### config.mk
export PLATFORM = asap7
export DESIGN_NAME = disarm_session_ctrl_flat
export DESIGN_NICKNAME = d
export VERILOG_FILES = /design/src/rtl/disarm_session_ctrl_pkg.sv /design/src/rtl/disarm_session_ctrl_if.sv /design/src/rtl/disarm_session_ctrl_timer.sv /design/src/rtl/disarm_session_ctrl.sv /design/src/flat_wrapper.sv
export SDC_FILE = /design/constraint.sdc
export NUM_CORES = 1
export LEC_CHECK = 0
export ABC_AREA = 1
export CORE_MARGIN = 3
export CORE_UTILIZATION = 30
export CORNER = WC
export CTS_CLUSTER_DIAMETER = 30
export DETAILED_ROUTE_END_ITERATION = 7
export DONT_BUFFER_PORTS = 1
export PLACE_DENSITY = 0.5
export SETUP_SLACK_MARGIN = 30.0
export SYNTH_ARGS = -nofsm -noshare
export SYNTH_HDL_FRONTEND = slang
export SYNTH_SLANG_ARGS = --single-unit
### constraint.sdc
# times in ps, capacitances in fF
create_clock -name clk -period 510 [get_ports clk]
set_clock_uncertainty 5 [all_clocks]
set_input_delay 0 -clock clk [delete_from_list [all_inputs] [get_ports clk]]
set_output_delay 0 -clock clk [all_outputs]
set_load 2 [all_outputs]
### src/rtl/disarm_session_ctrl_pkg.sv
// -----------------------------------------------------------------------------
// disarm_pkg
// Shared definitions for the alarm-disarm session controller:
//   - state_t   : session sequencer states
//   - OP_*      : arithmetic operation codes shared with the problem generator
//   - problem_t : one latched problem (operands, op, expected answer)
//   - FB_*      : fallback problem used when the generator does not respond
// -----------------------------------------------------------------------------
package disarm_pkg;

    typedef enum logic [2:0] {
        ST_IDLE     = 3'd0,
        ST_FETCH    = 3'd1,
        ST_WAIT_GEN = 3'd2,
        ST_PRESENT  = 3'd3,
        ST_JUDGE    = 3'd4,
        ST_DONE     = 3'd5
    } state_t;

    localparam logic [2:0] OP_ADD = 3'd0;
    localparam logic [2:0] OP_SUB = 3'd1;
    localparam logic [2:0] OP_MUL = 3'd2;
    localparam logic [2:0] OP_DIV = 3'd3;
    localparam logic [2:0] OP_MOD = 3'd4;

    typedef struct packed {
        logic [7:0] num1;
        logic [7:0] num2;
        logic [2:0] op;
        logic [7:0] answer;
    } problem_t;

    localparam logic [7:0] FB_NUM1 = 8'd23;
    localparam logic [7:0] FB_NUM2 = 8'd17;
    localparam logic [2:0] FB_OP   = OP_SUB;
    localparam logic [7:0] FB_ANS  = 8'd6;

    function automatic problem_t fallback_problem();
        problem_t p;
        p.num1   = FB_NUM1;
        p.num2   = FB_NUM2;
        p.op     = FB_OP;
        p.answer = FB_ANS;
        return p;
    endfunction

endpackage

### src/rtl/disarm_session_ctrl_if.sv
// -----------------------------------------------------------------------------
// disarm_session_ctrl_if
// Bundles every non-clock/reset signal of the disarm session controller.
//   slave  : the controller (consumes trigger/tick/keypad/generator inputs,
//            drives generator request, buzzer, display and result pulses)
//   master : the environment (generator, keypad, 1 Hz source, display)
// -----------------------------------------------------------------------------
interface disarm_session_ctrl_if;

    // environment -> controller
    logic       alarm_trigger;
    logic       tick_1hz;
    logic       ans_valid;
    logic [7:0] ans_value;
    logic       gen_ready;
    logic [7:0] gen_answer;
    logic [7:0] gen_num1;
    logic [7:0] gen_num2;
    logic [2:0] gen_op;

    // controller -> environment
    logic       gen_req;
    logic       alarm_on;
    logic       prob_valid;
    logic [7:0] disp_num1;
    logic [7:0] disp_num2;
    logic [2:0] disp_op;
    logic [7:0] time_left;
    logic [3:0] streak;
    logic       result_ok;
    logic       result_bad;
    logic       disarmed;

    modport slave (
        input  alarm_trigger, tick_1hz, ans_valid, ans_value,
               gen_ready, gen_answer, gen_num1, gen_num2, gen_op,
        output gen_req, alarm_on, prob_valid, disp_num1, disp_num2, disp_op,
               time_left, streak, result_ok, result_bad, disarmed
    );

    modport master (
        output alarm_trigger, tick_1hz, ans_valid, ans_value,
               gen_ready, gen_answer, gen_num1, gen_num2, gen_op,
        input  gen_req, alarm_on, prob_valid, disp_num1, disp_num2, disp_op,
               time_left, streak, result_ok, result_bad, disarmed
    );

endinterface

### src/rtl/disarm_session_ctrl_timer.sv
// -----------------------------------------------------------------------------
// problem_timer
// Per-problem countdown in seconds.
//   clk, rst     : clock, asynchronous active-high reset
//   i_load       : load TIME_LIMIT (problem becomes live)
//   i_run        : countdown enabled (problem live and not being answered)
//   i_tick       : 1 Hz strobe
//   o_time_left  : seconds remaining, saturates at 0
//   o_expired    : single-cycle pulse on the tick that takes 1 -> 0
// -----------------------------------------------------------------------------
module problem_timer #(
    parameter int TIME_LIMIT = 30
) (
    input  logic       clk,
    input  logic       rst,
    input  logic       i_load,
    input  logic       i_run,
    input  logic       i_tick,
    output logic [7:0] o_time_left,
    output logic       o_expired
);

    logic [7:0] r_time_left;

    // NOTE: sequential state always uses non-blocking (<=) so every register
    // samples pre-edge values regardless of statement order.
    always_ff @(posedge clk or posedge rst) begin
        if (rst) begin
            r_time_left <= 8'd0;
        end else if (i_load) begin
            r_time_left <= 8'(TIME_LIMIT);
        end else if (i_run && i_tick && (r_time_left != 8'd0)) begin
            r_time_left <= r_time_left - 8'd1;
        end
    end

    // Combinational so the sequencer can act on the very tick that empties
    // the counter; the sequencer registers the consequence.
    assign o_expired   = i_run && i_tick && (r_time_left == 8'd1);
    assign o_time_left = r_time_left;

endmodule

### src/rtl/disarm_session_ctrl.sv
// -----------------------------------------------------------------------------
// disarm_session_ctrl
// Sequencer for one alarm-disarm session: fetch a problem from the generator
// (or fall back to 23 - 17 after GEN_WAIT_MAX cycles), show it, judge the
// keypad answer, and silence the alarm after REQ_CORRECT consecutive correct
// answers. A per-problem timeout counts as a wrong answer.
//   clk, rst : clock, asynchronous active-high reset
//   bus      : disarm_session_ctrl_if.slave (trigger, tick, keypad, generator
//              inputs; gen_req, alarm_on, display, result pulses outputs)
// All outputs are registered.
// -----------------------------------------------------------------------------
module disarm_session_ctrl
    import disarm_pkg::*;
#(
    parameter int REQ_CORRECT  = 3,
    parameter int TIME_LIMIT   = 30,
    parameter int GEN_WAIT_MAX = 255
) (
    input  logic                  clk,
    input  logic                  rst,
    disarm_session_ctrl_if.slave  bus
);

    localparam int WAIT_W = $clog2(GEN_WAIT_MAX + 1);

    state_t             r_state;
    logic               r_gen_ready_q;
    logic [WAIT_W-1:0]  r_wait_cnt;
    problem_t           r_prob;
    logic [7:0]         r_ans;
    logic [3:0]         r_streak;
    logic               r_gen_req;
    logic               r_alarm_on;
    logic               r_prob_valid;
    logic               r_result_ok;
    logic               r_result_bad;
    logic               r_disarmed;

    logic               w_ready_rise;
    logic               w_wait_done;
    logic               w_timer_load;
    logic               w_timer_run;
    logic [7:0]         w_time_left;
    logic               w_expired;

    // Only a fresh edge counts; a level left high from before is ignored.
    assign w_ready_rise = bus.gen_ready && !r_gen_ready_q;
    // The counter starts at 0 on the first WAIT_GEN cycle, so hitting
    // GEN_WAIT_MAX-1 means GEN_WAIT_MAX cycles have been spent waiting.
    assign w_wait_done  = (r_wait_cnt == WAIT_W'(GEN_WAIT_MAX - 1));

    assign w_timer_load = (r_state == ST_WAIT_GEN) && (w_ready_rise || w_wait_done);
    // An answer in the same cycle as the final tick wins: freeze the count.
    assign w_timer_run  = (r_state == ST_PRESENT) && !bus.ans_valid;

    problem_timer #(
        .TIME_LIMIT (TIME_LIMIT)
    ) u_timer (
        .clk         (clk),
        .rst         (rst),
        .i_load      (w_timer_load),
        .i_run       (w_timer_run),
        .i_tick      (bus.tick_1hz),
        .o_time_left (w_time_left),
        .o_expired   (w_expired)
    );

    always_ff @(posedge clk or posedge rst) begin
        if (rst) begin
            r_gen_ready_q <= 1'b0;
        end else begin
            r_gen_ready_q <= bus.gen_ready;
        end
    end

    always_ff @(posedge clk or posedge rst) begin
        if (rst) begin
            r_state      <= ST_IDLE;
            r_wait_cnt   <= '0;
            r_prob       <= '0;
            r_ans        <= 8'd0;
            r_streak     <= 4'd0;
            r_gen_req    <= 1'b0;
            r_alarm_on   <= 1'b0;
            r_prob_valid <= 1'b0;
            r_result_ok  <= 1'b0;
            r_result_bad <= 1'b0;
            r_disarmed   <= 1'b0;
        end else begin
            // Pulse outputs default low; states below raise them for one cycle.
            r_result_ok  <= 1'b0;
            r_result_bad <= 1'b0;
            r_disarmed   <= 1'b0;

            case (r_state)
                ST_IDLE: begin
                    if (bus.alarm_trigger) begin
                        r_state    <= ST_FETCH;
                        r_alarm_on <= 1'b1;
                        r_gen_req  <= 1'b1;
                    end
                end

                ST_FETCH: begin
                    r_wait_cnt <= '0;
                    r_state    <= ST_WAIT_GEN;
                end

                ST_WAIT_GEN: begin
                    if (w_ready_rise) begin
                        r_prob       <= '{num1:   bus.gen_num1,
                                          num2:   bus.gen_num2,
                                          op:     bus.gen_op,
                                          answer: bus.gen_answer};
                        r_state      <= ST_PRESENT;
                        r_gen_req    <= 1'b0;
                        r_prob_valid <= 1'b1;
                    end else if (w_wait_done) begin
                        r_prob       <= fallback_problem();
                        r_state      <= ST_PRESENT;
                        r_gen_req    <= 1'b0;
                        r_prob_valid <= 1'b1;
                    end else begin
                        r_wait_cnt <= r_wait_cnt + WAIT_W'(1);
                    end
                end

                ST_PRESENT: begin
                    if (bus.ans_valid) begin
                        r_ans        <= bus.ans_value;
                        r_state      <= ST_JUDGE;
                        r_prob_valid <= 1'b0;
                    end else if (w_expired) begin
                        r_result_bad <= 1'b1;
                        r_streak     <= 4'd0;
                        r_state      <= ST_FETCH;
                        r_gen_req    <= 1'b1;
                        r_prob_valid <= 1'b0;
                    end
                end

                ST_JUDGE: begin
                    if (r_ans == r_prob.answer) begin
                        r_result_ok <= 1'b1;
                        r_streak    <= r_streak + 4'd1;
                        if ((r_streak + 4'd1) == 4'(REQ_CORRECT)) begin
                            r_state <= ST_DONE;
                        end else begin
                            r_state   <= ST_FETCH;
                            r_gen_req <= 1'b1;
                        end
                    end else begin
                        r_result_bad <= 1'b1;
                        r_streak     <= 4'd0;
                        r_state      <= ST_FETCH;
                        r_gen_req    <= 1'b1;
                    end
                end

                ST_DONE: begin
                    r_disarmed <= 1'b1;
                    r_alarm_on <= 1'b0;
                    r_streak   <= 4'd0;
                    r_state    <= ST_IDLE;
                end

                default: begin
                    r_state <= ST_IDLE;
                end
            endcase
        end
    end

    assign bus.gen_req    = r_gen_req;
    assign bus.alarm_on   = r_alarm_on;
    assign bus.prob_valid = r_prob_valid;
    assign bus.disp_num1  = r_prob.num1;
    assign bus.disp_num2  = r_prob.num2;
    assign bus.disp_op    = r_prob.op;
    assign bus.time_left  = w_time_left;
    assign bus.streak     = r_streak;
    assign bus.result_ok  = r_result_ok;
    assign bus.result_bad = r_result_bad;
    assign bus.disarmed   = r_disarmed;

endmodule

### src/flat_wrapper.sv
// flat-port wrapper written by rule: the top's interface ports become plain ports
module disarm_session_ctrl_flat import disarm_pkg::*;
#(
    parameter int REQ_CORRECT  = 3,
    parameter int TIME_LIMIT   = 30,
    parameter int GEN_WAIT_MAX = 255
)
  (clk, rst, bus_alarm_trigger, bus_tick_1hz, bus_ans_valid, bus_ans_value, bus_gen_ready, bus_gen_answer, bus_gen_num1, bus_gen_num2, bus_gen_op, bus_gen_req, bus_alarm_on, bus_prob_valid, bus_disp_num1, bus_disp_num2, bus_disp_op, bus_time_left, bus_streak, bus_result_ok, bus_result_bad, bus_disarmed);
  disarm_session_ctrl_if bus_i ();
  input  logic clk;
  input  logic rst;
  input wire logic [$bits(bus_i.alarm_trigger)-1:0] bus_alarm_trigger;
  input wire logic [$bits(bus_i.tick_1hz)-1:0] bus_tick_1hz;
  input wire logic [$bits(bus_i.ans_valid)-1:0] bus_ans_valid;
  input wire logic [$bits(bus_i.ans_value)-1:0] bus_ans_value;
  input wire logic [$bits(bus_i.gen_ready)-1:0] bus_gen_ready;
  input wire logic [$bits(bus_i.gen_answer)-1:0] bus_gen_answer;
  input wire logic [$bits(bus_i.gen_num1)-1:0] bus_gen_num1;
  input wire logic [$bits(bus_i.gen_num2)-1:0] bus_gen_num2;
  input wire logic [$bits(bus_i.gen_op)-1:0] bus_gen_op;
  output wire logic [$bits(bus_i.gen_req)-1:0] bus_gen_req;
  output wire logic [$bits(bus_i.alarm_on)-1:0] bus_alarm_on;
  output wire logic [$bits(bus_i.prob_valid)-1:0] bus_prob_valid;
  output wire logic [$bits(bus_i.disp_num1)-1:0] bus_disp_num1;
  output wire logic [$bits(bus_i.disp_num2)-1:0] bus_disp_num2;
  output wire logic [$bits(bus_i.disp_op)-1:0] bus_disp_op;
  output wire logic [$bits(bus_i.time_left)-1:0] bus_time_left;
  output wire logic [$bits(bus_i.streak)-1:0] bus_streak;
  output wire logic [$bits(bus_i.result_ok)-1:0] bus_result_ok;
  output wire logic [$bits(bus_i.result_bad)-1:0] bus_result_bad;
  output wire logic [$bits(bus_i.disarmed)-1:0] bus_disarmed;
  assign bus_i.alarm_trigger = bus_alarm_trigger;
  assign bus_i.tick_1hz = bus_tick_1hz;
  assign bus_i.ans_valid = bus_ans_valid;
  assign bus_i.ans_value = bus_ans_value;
  assign bus_i.gen_ready = bus_gen_ready;
  assign bus_i.gen_answer = bus_gen_answer;
  assign bus_i.gen_num1 = bus_gen_num1;
  assign bus_i.gen_num2 = bus_gen_num2;
  assign bus_i.gen_op = bus_gen_op;
  assign bus_gen_req = bus_i.gen_req;
  assign bus_alarm_on = bus_i.alarm_on;
  assign bus_prob_valid = bus_i.prob_valid;
  assign bus_disp_num1 = bus_i.disp_num1;
  assign bus_disp_num2 = bus_i.disp_num2;
  assign bus_disp_op = bus_i.disp_op;
  assign bus_time_left = bus_i.time_left;
  assign bus_streak = bus_i.streak;
  assign bus_result_ok = bus_i.result_ok;
  assign bus_result_bad = bus_i.result_bad;
  assign bus_disarmed = bus_i.disarmed;
  disarm_session_ctrl #(.REQ_CORRECT(REQ_CORRECT), .TIME_LIMIT(TIME_LIMIT), .GEN_WAIT_MAX(GEN_WAIT_MAX)) u_core (.clk(clk), .rst(rst), .bus(bus_i));
endmodule
==> out/qor.csv <==
stage,metric,value,unit
setup_path,Startpoint Class,register,
placed_design,pre-CTS setup slack,44.2,ps
synthesis,top_reg_cell synth,DFFASRHQNx1,
final_layout,share of layout cells above drive strength 1,48.0,%
timing,fmax,2.18,GHz
timing,setup violators final,0,
run,Max Cap Viol,0,
min_path,worst min path class,in2reg,
setup_path,Reg2Reg Depth,6,
timing,setup ws final,51.3,ps
setup_path,"Cell Chain, Critical Path",NAND2x2 -> INVx2 -> OR3x1 -> AO21x2 -> NOR2x1 -> AO21x2,
placed_design,Port Buffer Count,0,
setup_path,"reg-to-reg slack, setup",51,ps
final_layout,Post-Layout Cell Count,694,
timing,Slew headroom,47.9,%
synthesis,post-synth design cell area,53.5,um^2
min_path,Worst Hold Path EP,u_core.bus.disp_op[1],
power_and_ir_drop,leakage,688,nW
floorplan,Starting Density,31.1,%
clocking,CTS tree,built,
global_routing,vias in the first global route,3395,
synthesis,synthesized area per cell,0.149,um^2
drt,via count,3853,
placed_design,Final Wtd Congestion,0.541,
setup_path,worst path arrival time,523,ps
timing,worst slew pin tran,167,ps
setup_path,CP Max Fanout,12,
timing,setup TNS,0,ps
floorplan,die area,375,um^2
drt,drt total wl,1270,um
setup_path,Worst EP required,575,ps
clocking,CTS Sinks,65,
clocking,Clock Tree Buf Depth,2,
placed_design,Final HPWL DP,874,um
floorplan,Row Count,48,
drt,Remaining DRCs,0,
synthesis,Async SR Flop Fraction,100,%
floorplan,I/O pin cnt,78,
synthesis,YS warnings,1,
power_and_ir_drop,maximum VDD drop,1.81,mV
clocking,H-tree depth,3,
synthesis,Synth area leader,DFFASRHQNx1,
power_and_ir_drop,PD cells,8100,mW/mm^2
min_path,min-delay src,bus_gen_op[1],
setup_path,crit path kind,reg2reg,
drt,"antenna viol nets, final",0,
timing,minimum clock period,459,ps
timing,Min Hold Slack,6.71,ps
timing,Final Cycle Share,89.9,%
global_routing,first-pass GRT wire length,1830,um
global_routing,GRT Residual Overflow,0,
synthesis,share of the synthesized area in the top cell type,46.0,%
final_layout,Nets,634,
clocking,clk slew on worst S/H paths,37,ps
global_routing,largest net degree at the start of global routing,34,
synthesis,"flops & latches, synth",65,
clocking,Num CTS Buffers,9,
placed_design,Placed Area,56.4,um^2
floorplan,core area,172,um^2
timing,final slew viol count,0,
synthesis,Post-Synthesis Cells,360,
power_and_ir_drop,Final Total Pwr,581,uW
setup_path,Worst path max stage delay,148,ps
floorplan,Die X,19.4,um
setup_path,Worst Setup End Kind,register,
synthesis,register area share after synthesis,46.0,%
setup_path,Worst R2R Start,u_core.r_state[0],
setup_path,CP max stage cell,DFFASRHQNx1,
placed_design,post-placement cell count,494,
floorplan,die height,19.4,um
final_layout,layout overhead on the synthesized area,34.0,%
final_layout,Final Util,41.7,%
final_layout,Final Cell Area,71.7,um^2
final_layout,# diodes,0,
drt,DR vias/cell,5.55,
synthesis,Netlist cell types,38,
drt,First-pass DRT Iterations,4,
global_routing,total track usage,3.93,%
timing,Final Hold Fails,0,
synthesis,largest cells by area after synthesis,"DFFASRHQNx1 46%, OAI21x1 5.4%, INVx1 5.3%",
drt,Initial DRC Count,56,
status,status,finished clean,
clocking,Root Driver,BUFx4,
min_path,worst hold path depth,5,
drt,DR WL/cell,1.83,um
setup_path,Worst R2R End,u_core.r_wait_cnt[2],
clocking,Clock Latency Late Sink,94,ps
timing,RSZ-0062 raised after global routing,false,
setup_path,cell mode on critical path,AO21x2,
[cell type report]
type                            count  area (um^2)
Fill cell                         809          100
Sequential cell                    65         24.6
Multi-Input combinational cell    189         22.1
Timing Repair Buffer              188         13.9
Inverter                           75         3.69
Tie cell                           65         2.84
Tap cell                           96         2.80
Clock buffer                       11         1.30
Clock inverter                      5        0.452
[power by group]
group          total (mW)  switching (mW)  internal (mW)
sequential          0.206          0.0342          0.172
combinational       0.288           0.150          0.137
clock              0.0870          0.0465         0.0405
total               0.581           0.231          0.349
[per-layer routing]
layer	wire length, um	up-vias	global-route usage (%)
M6	0	0	0
M2	478	2082	8.41
M1	-	1513	-
M4	139	53	2.29
M3	556	205	6.92
M5	93	0	1.74
M7	0	-	0
[logic make-up after synthesis]
| family | after synthesis | synth area share (%) |
|---|---|---|
| AOI/OAI and AO/OA | 86 | 19.6 |
| xor gates and xnor gates | 14 | 4.20 |
| buffers and inverters | 105 | 12.7 |
| DFF | 65 | 46.0 |
| other | 1 | 0.0817 |
| and+or+nand+nor | 89 | 17.4 |
[timing repair]
action	in CTS	in global routing
setup buffers	0	3
hold buffers	104	77
endpoints found under the setup margin	0	11
endpoints found under the hold margin	106	35
[placed cells by master, fill, tap and decap left out, drive strengths merged, types with 12 or more instances in the layout]
master / synthesis / layout
NAND2: 41 / 41
OA21: 13 / 13
DFFASRHQN: 65 / 65
AO22: 19 / 19
XOR2: 12 / 12
NOR2: 25 / 25
INV: 75 / 80
TIEHI: 1 / 65
BUF: 30 / 199
OAI21: 25 / 25
[how the worst max path moves through the flow]
stage	slack, ps	startpoint	cells after the start	to
floorplan	95	u_core.r_state[2]	9	u_core.u_timer.o_time_left[0]
global placement	54	u_core.r_state[2]	7	u_core.r_wait_cnt[1]
detailed placement	44	u_core.r_state[2]	7	u_core.r_wait_cnt[1]
CTS	42	u_core.r_state[2]	7	u_core.r_wait_cnt[1]
global route	38	u_core.r_state[0]	6	u_core.r_wait_cnt[2]
finish	51	u_core.r_state[0]	6	u_core.r_wait_cnt[2]
[critical path: cells and delay by family (launching register included)]
kind                   cells  cell delay [ps]
flip-flops                 1              148
AO/OA/AOI/OAI              2              118
AND/OR/NAND/NOR            3              136
buffers and inverters      1               23
[cells in the mapped netlist (5+ instances only)]
library cell	instances
NAND2x1	28
OA21x2	13
INVx1	65
XOR2x2	12
AND2x2	5
BUFx2	20
AOI21x1	9
NAND2x2	13
AO22x2	18
DFFASRHQNx1	65
AOI22x1	9
AO21x1	6
NOR2x1	23
OR3x1	6
OAI21x1	25
[registers in the layout (all words and copies together), names as in the netlist]
name and cells:
u_core.bus.disp_num1 8, u_core.bus.disp_num2 8, u_core.r_ans 8, u_core.r_prob 8, u_core.r_wait_cnt 8, u_core.u_timer.o_time_left 8
u_core.bus.streak 4, u_core.bus.disp_op 3, u_core.r_state 3, u_core.bus.alarm_on 1, u_core.bus.disarmed 1, u_core.bus.gen_req 1
u_core.bus.prob_valid 1, u_core.bus.result_bad 1, u_core.bus.result_ok 1, u_core.r_gen_ready_q 1
Note: power is estimated with default switching activity, not from simulation.
